### src/rtl/sequence_generator.sv
// sequence_generator: serial frame transmitter. It sends a sync preamble,
// then the latched payload MSB-first, then GAP_CYC idle-low cycles.
// Every output is registered. Each output's next value is computed
// together with the next state.
module sequence_generator #(
  parameter int unsigned      DATA_W   = 8,
  parameter int unsigned      PRE_W    = 4,
  parameter logic [PRE_W-1:0] PREAMBLE = PRE_W'(4'b1010),
  parameter int unsigned      GAP_CYC  = 2
) (
  input  logic              clk,
  input  logic              reset,
  input  logic              start,
  input  logic [DATA_W-1:0] data,
  output logic              ready,
  output logic              out,
  output logic              out_valid,
  output logic              done
);

  localparam int unsigned MAX_PD = (PRE_W > DATA_W) ? PRE_W : DATA_W;
  localparam int unsigned MAX_N  = (MAX_PD > GAP_CYC) ? MAX_PD : GAP_CYC;
  localparam int unsigned CNT_W  = $clog2(MAX_N + 1);

  localparam logic [CNT_W-1:0] PRE_LAST = CNT_W'(PRE_W);
  localparam logic [CNT_W-1:0] PAY_LAST = CNT_W'(DATA_W);
  localparam logic [CNT_W-1:0] GAP_LAST = CNT_W'(GAP_CYC);
  localparam logic [CNT_W-1:0] CNT_ONE  = CNT_W'(1);

  typedef enum logic [1:0] {
    IDLE = 2'd0,
    PRE  = 2'd1,
    PAY  = 2'd2,
    GAP  = 2'd3
  } state_t;

  state_t              state_q, state_d;
  logic [CNT_W-1:0]    cnt_q, cnt_d;     // bits/cycles already emitted in this state
  logic [DATA_W-1:0]   shreg_q, shreg_d; // payload bits still to send, next at MSB
  logic [PRE_W-1:0]    pre_q, pre_d;     // preamble bits still to send, next at MSB
  logic                out_q, out_d;
  logic                out_valid_q, out_valid_d;
  logic                done_q, done_d;
  logic                ready_q, ready_d;

  // Next-state and next-output logic. Outputs describe the cycle after the edge.
  always_comb begin
    state_d     = state_q;
    cnt_d       = cnt_q;
    shreg_d     = shreg_q;
    pre_d       = pre_q;
    out_d       = 1'b0;
    out_valid_d = 1'b0;
    done_d      = 1'b0;
    ready_d     = 1'b0;

    unique case (state_q)
      IDLE: begin
        if (start) begin
          // The first preamble bit goes out in the cycle right after acceptance.
          state_d     = PRE;
          shreg_d     = data;
          out_d       = PREAMBLE[PRE_W-1];
          pre_d       = PREAMBLE << 1;
          out_valid_d = 1'b1;
          cnt_d       = CNT_ONE;
        end else begin
          ready_d = 1'b1;
        end
      end

      PRE: begin
        out_valid_d = 1'b1;
        if (cnt_q == PRE_LAST) begin
          state_d = PAY;
          out_d   = shreg_q[DATA_W-1];
          shreg_d = shreg_q << 1;
          cnt_d   = CNT_ONE;
        end else begin
          out_d = pre_q[PRE_W-1];
          pre_d = pre_q << 1;
          cnt_d = cnt_q + CNT_ONE;
        end
      end

      PAY: begin
        if (cnt_q == PAY_LAST) begin
          // done lines up with the first GAP cycle, or the first IDLE cycle.
          done_d = 1'b1;
          if (GAP_CYC > 0) begin
            state_d = GAP;
            cnt_d   = CNT_ONE;
          end else begin
            state_d = IDLE;
            cnt_d   = '0;
            ready_d = 1'b1;
          end
        end else begin
          out_valid_d = 1'b1;
          out_d       = shreg_q[DATA_W-1];
          shreg_d     = shreg_q << 1;
          cnt_d       = cnt_q + CNT_ONE;
        end
      end

      GAP: begin
        if (cnt_q == GAP_LAST) begin
          state_d = IDLE;
          cnt_d   = '0;
          ready_d = 1'b1;
        end else begin
          cnt_d = cnt_q + CNT_ONE;
        end
      end

      default: begin
        state_d = IDLE;
        cnt_d   = '0;
        ready_d = 1'b1;
      end
    endcase
  end

  // State and registered outputs; reset aborts any frame immediately.
  always_ff @(posedge clk or posedge reset) begin
    if (reset) begin
      state_q     <= IDLE;
      cnt_q       <= '0;
      shreg_q     <= '0;
      pre_q       <= '0;
      out_q       <= 1'b0;
      out_valid_q <= 1'b0;
      done_q      <= 1'b0;
      ready_q     <= 1'b1;
    end else begin
      state_q     <= state_d;
      cnt_q       <= cnt_d;
      shreg_q     <= shreg_d;
      pre_q       <= pre_d;
      out_q       <= out_d;
      out_valid_q <= out_valid_d;
      done_q      <= done_d;
      ready_q     <= ready_d;
    end
  end

  assign out       = out_q;
  assign out_valid = out_valid_q;
  assign done      = done_q;
  assign ready     = ready_q;

endmodule

### config.mk
export PLATFORM = ihp-sg13g2
export DESIGN_NAME = sequence_generator
export DESIGN_NICKNAME = d
export VERILOG_FILES = /design/src/rtl/sequence_generator.sv
export SDC_FILE = /design/constraint.sdc
export NUM_CORES = 1
export LEC_CHECK = 0
export BUFFER_PORTS_ARGS = -buffer_cell sg13g2_buf_2
export CORE_AREA = 24 24 87 90
export DETAILED_ROUTE_END_ITERATION = 16
export DIE_AREA = 0 0 111 114
export HOLD_SLACK_MARGIN = 0.12
export PLACE_DENSITY = 0.72
export SLEW_MARGIN = 20
export SYNTH_ARGS = -nofsm -noshare
export SYNTH_HDL_FRONTEND = slang
export SYNTH_SLANG_ARGS = --single-unit
### constraint.sdc
create_clock -name clk -period 3 [get_ports clk]
set_input_delay 0.6 -clock clk [delete_from_list [all_inputs] [get_ports clk]]
set_output_delay 0.6 -clock clk [all_outputs]
set_load 0.05 [all_outputs]
==> run metrics <==
wire length of the first global-routing pass=4790 µm; number of flip-flops and latches in the synthesized netlist=20; Die Footprint=12,700 µm²; maximum number of pins on one net before global-route repair=9; register area share after synthesis=0.505; peak supply drop=approximately 3.3 mV; half-perimeter wire length after placement=between 2000 and 2500 µm; yosys warns=1; most used flip-flop cell after synthesis=dfrbpq_1; ratio of cells with drive above 1 in the final layout=0.205; min-delay src=shreg_q[7]; number of setup buffers added after CTS=0; end of the worst register-to-register path=shreg_q[5]; wirelength, routed=a little under 3000 µm; starting utilization of the core area=0.510; count of hold-fix buffers inserted at cts=0; core occupancy in the finished layout=0.537; share of synthesized cell area in and, or, nand and nor gates=0.138; clock-pin transition on the worst setup and hold timing paths=50 ps; number of global-route vias before repair=792; placed inst area=roughly 2000 µm²; n_diodes=0; xor/xnor share of the synthesized area=0.00748; transition time at the pin with the least slew margin=525 ps; detail-routed net length per standard cell=24.4 µm; synth unique cells=24; number of sinks driven by the clock tree=20; maximum number of buffers from clock root to sink=2; number of top-level pins=15; remaining global-route overflow=0; CTS-repair resized insts=0; result of the run=finished clean; total Metal3 wirelength after detailed routing=1370 µm; Crit Path Class=in -> reg; worst-case headroom to the max-slew limit=0.791; sum of Metal4 wire segment lengths after detailed routing=60 µm; WP data arrival=1530 ps; final worst path period share=0.487; worst hold path endpoint=out; First DRT Iteration DRCs=65; Area Growth Syn to Fin=5.24%; Area contributors post-synth=dfrbpq_1 51%, mux2_1 14%, o21ai_1 4.7%, a21oi_1 3.7%, nor2_1 3.7%; maximum level of the CTS H-tree=2; Fin Setup TNS=0 ps; minimum period implied by the final worst setup slack=1460 ps; multiplexer fraction of the synthesized cell area=0.140; final hold violations=0; pwr/cell area=529 nW/µm²; cell chosen for the clock root=buf_2; number of remaining DRC errors=0; startpoint of the worst-slack reg-to-reg timing path=cnt_q[1]; worst path required time=3070 ps; overall die width=111 µm; post-synthesis average cell area=between 15 and 20 µm²; routed via count=757; setup slack on the worst flop-to-flop path=around 1600 ps; area of all placed cells without fillers=2040 µm²; post-route Metal2 wirelength=1550 µm; floorplan core area=3800 µm²; gate count of the mapped netlist=102; uppermost layer routed=Metal4; TritonCTS clock tree=built; pins over their fanout limit=0; Max Cap Violations=0; cell type contributing the most total cell area after synthesis=dfrbpq_1; Die Span Y=114 µm; category of the worst setup path capture point=flip-flop; maximum clock frequency=0.685 GHz; min setup slack post-route=1540 ps; count of buffers from port buffering=14; unrepaired setup endpoints after global routing=no; largest family of logic cells by synthesized area=multiplexers; post-synthesis instance area=1940 µm²; final weighted congestion in routability-driven placement=0.494; number of nets in the synthesized netlist=approximately 110; initial antenna violation count=0; number of clock buffers inserted by TritonCTS=5; number of tap instances=0; startpoint kind of the worst setup timing path=input port; drt via density=6.20; setup slack at placement=1340 ps; most common cell in the synthesized netlist=dfrbpq_1; clock network latency to the later pin of the worst-skew pair=about 190 ps; hold path cells=2; clock tree skew after final layout=11.1 ps; Commonest cells post-synth=20 x dfrbpq_1, 15 x mux2_1, 10 x nor2_1, 10 x o21ai_1, 8 x a21oi_1; Leak=about 120 nW; remaining number of nets flagged by the antenna check after routing=0; Layout Nets=135; Final setup viols=0; area fraction in compound gates after synthesis=0.137; share of the synthesized area in the top cell type=0.505; top fanout value on the critical path=8; detailed-router iteration count before antenna repair=4; kind of path behind the tightest hold check=reg -> reg; all-layer global routing usage=0.0355; number of cell rows=16; max-slew violation count=0; worst-case reg-to-reg path depth=4
placed cells by master, fill, tap and decap left out, drive strengths merged, types with 3 or more instances in the layout:
master,count
a21oi,9
dfrbpq,20
nor2b,3
inv,6
mux2,15
nor2,10
nand2,6
buf,24
o21ai,10
or2,3
a21o,4
how the worst max path moves through the flow:
stage                 end   from  depth (start not counted)  slack, ps
3_3_place_gp   shreg_q[7]  start                          5       1400
3_5_place_dp   shreg_q[1]  start                          5       1340
5_1_grt        shreg_q[5]  start                          5       1490
6_report       shreg_q[5]  start                          5       1540
2_1_floorplan  shreg_q[1]  start                          5       1780
4_1_cts        shreg_q[5]  start                          5       1540
layer usage:
layer,global-route usage,vias to the layer above
Metal1,-,411
Metal2,0.0883,329
Metal3,0.0577,17
Metal4,0,0
Metal5,0,-
through the flow:
| step | instances | power, mW | hold WS, ps |
|---|---|---|---|
| after detailed placement | 117 | 1.00 | 298 |
| after CTS | 122 | 1.09 | 314 |
| after floorplan | 102 | 0.971 | 276 |
| final | 122 | 1.08 | 305 |
| after global placement | 117 | 0.987 | 301 |
| after global routing | 122 | 1.15 | 327 |
final cells by class:
class	count	area, µm²
clock buffers	5	45.4
fillers	212	1760
inverters	6	32.7
multi-input cells	72	820
flip-flops and latches	20	980
repair buffers	19	163
worst max-delay path: stages:
cell,delay (ps)
buf_2,80
nor2_1,90
nor2_1,60
o21ai_1,430
mux2_1,260
sequential cells by signal, summed over array words and instances, names as in the netlist:
name	flops
out_valid	1
cnt_q	4
ready	1
out	1
done	1
shreg_q	8
pre_q	2
state_q	2
report_power, final:
group	switching [mW]	total, mW	internal [mW]
sequential	0.0580	0.588	0.530
combinational	0.194	0.404	0.210
clock	0.0537	0.0869	0.0331
cells by family after synthesis:
kind of cell / after synthesis
compound gates: 26
xor+xnor: 1
buf+inv: 10
flops: 20
mux: 15
simple gates: 30
Note: power is estimated with default switching activity, not from simulation.
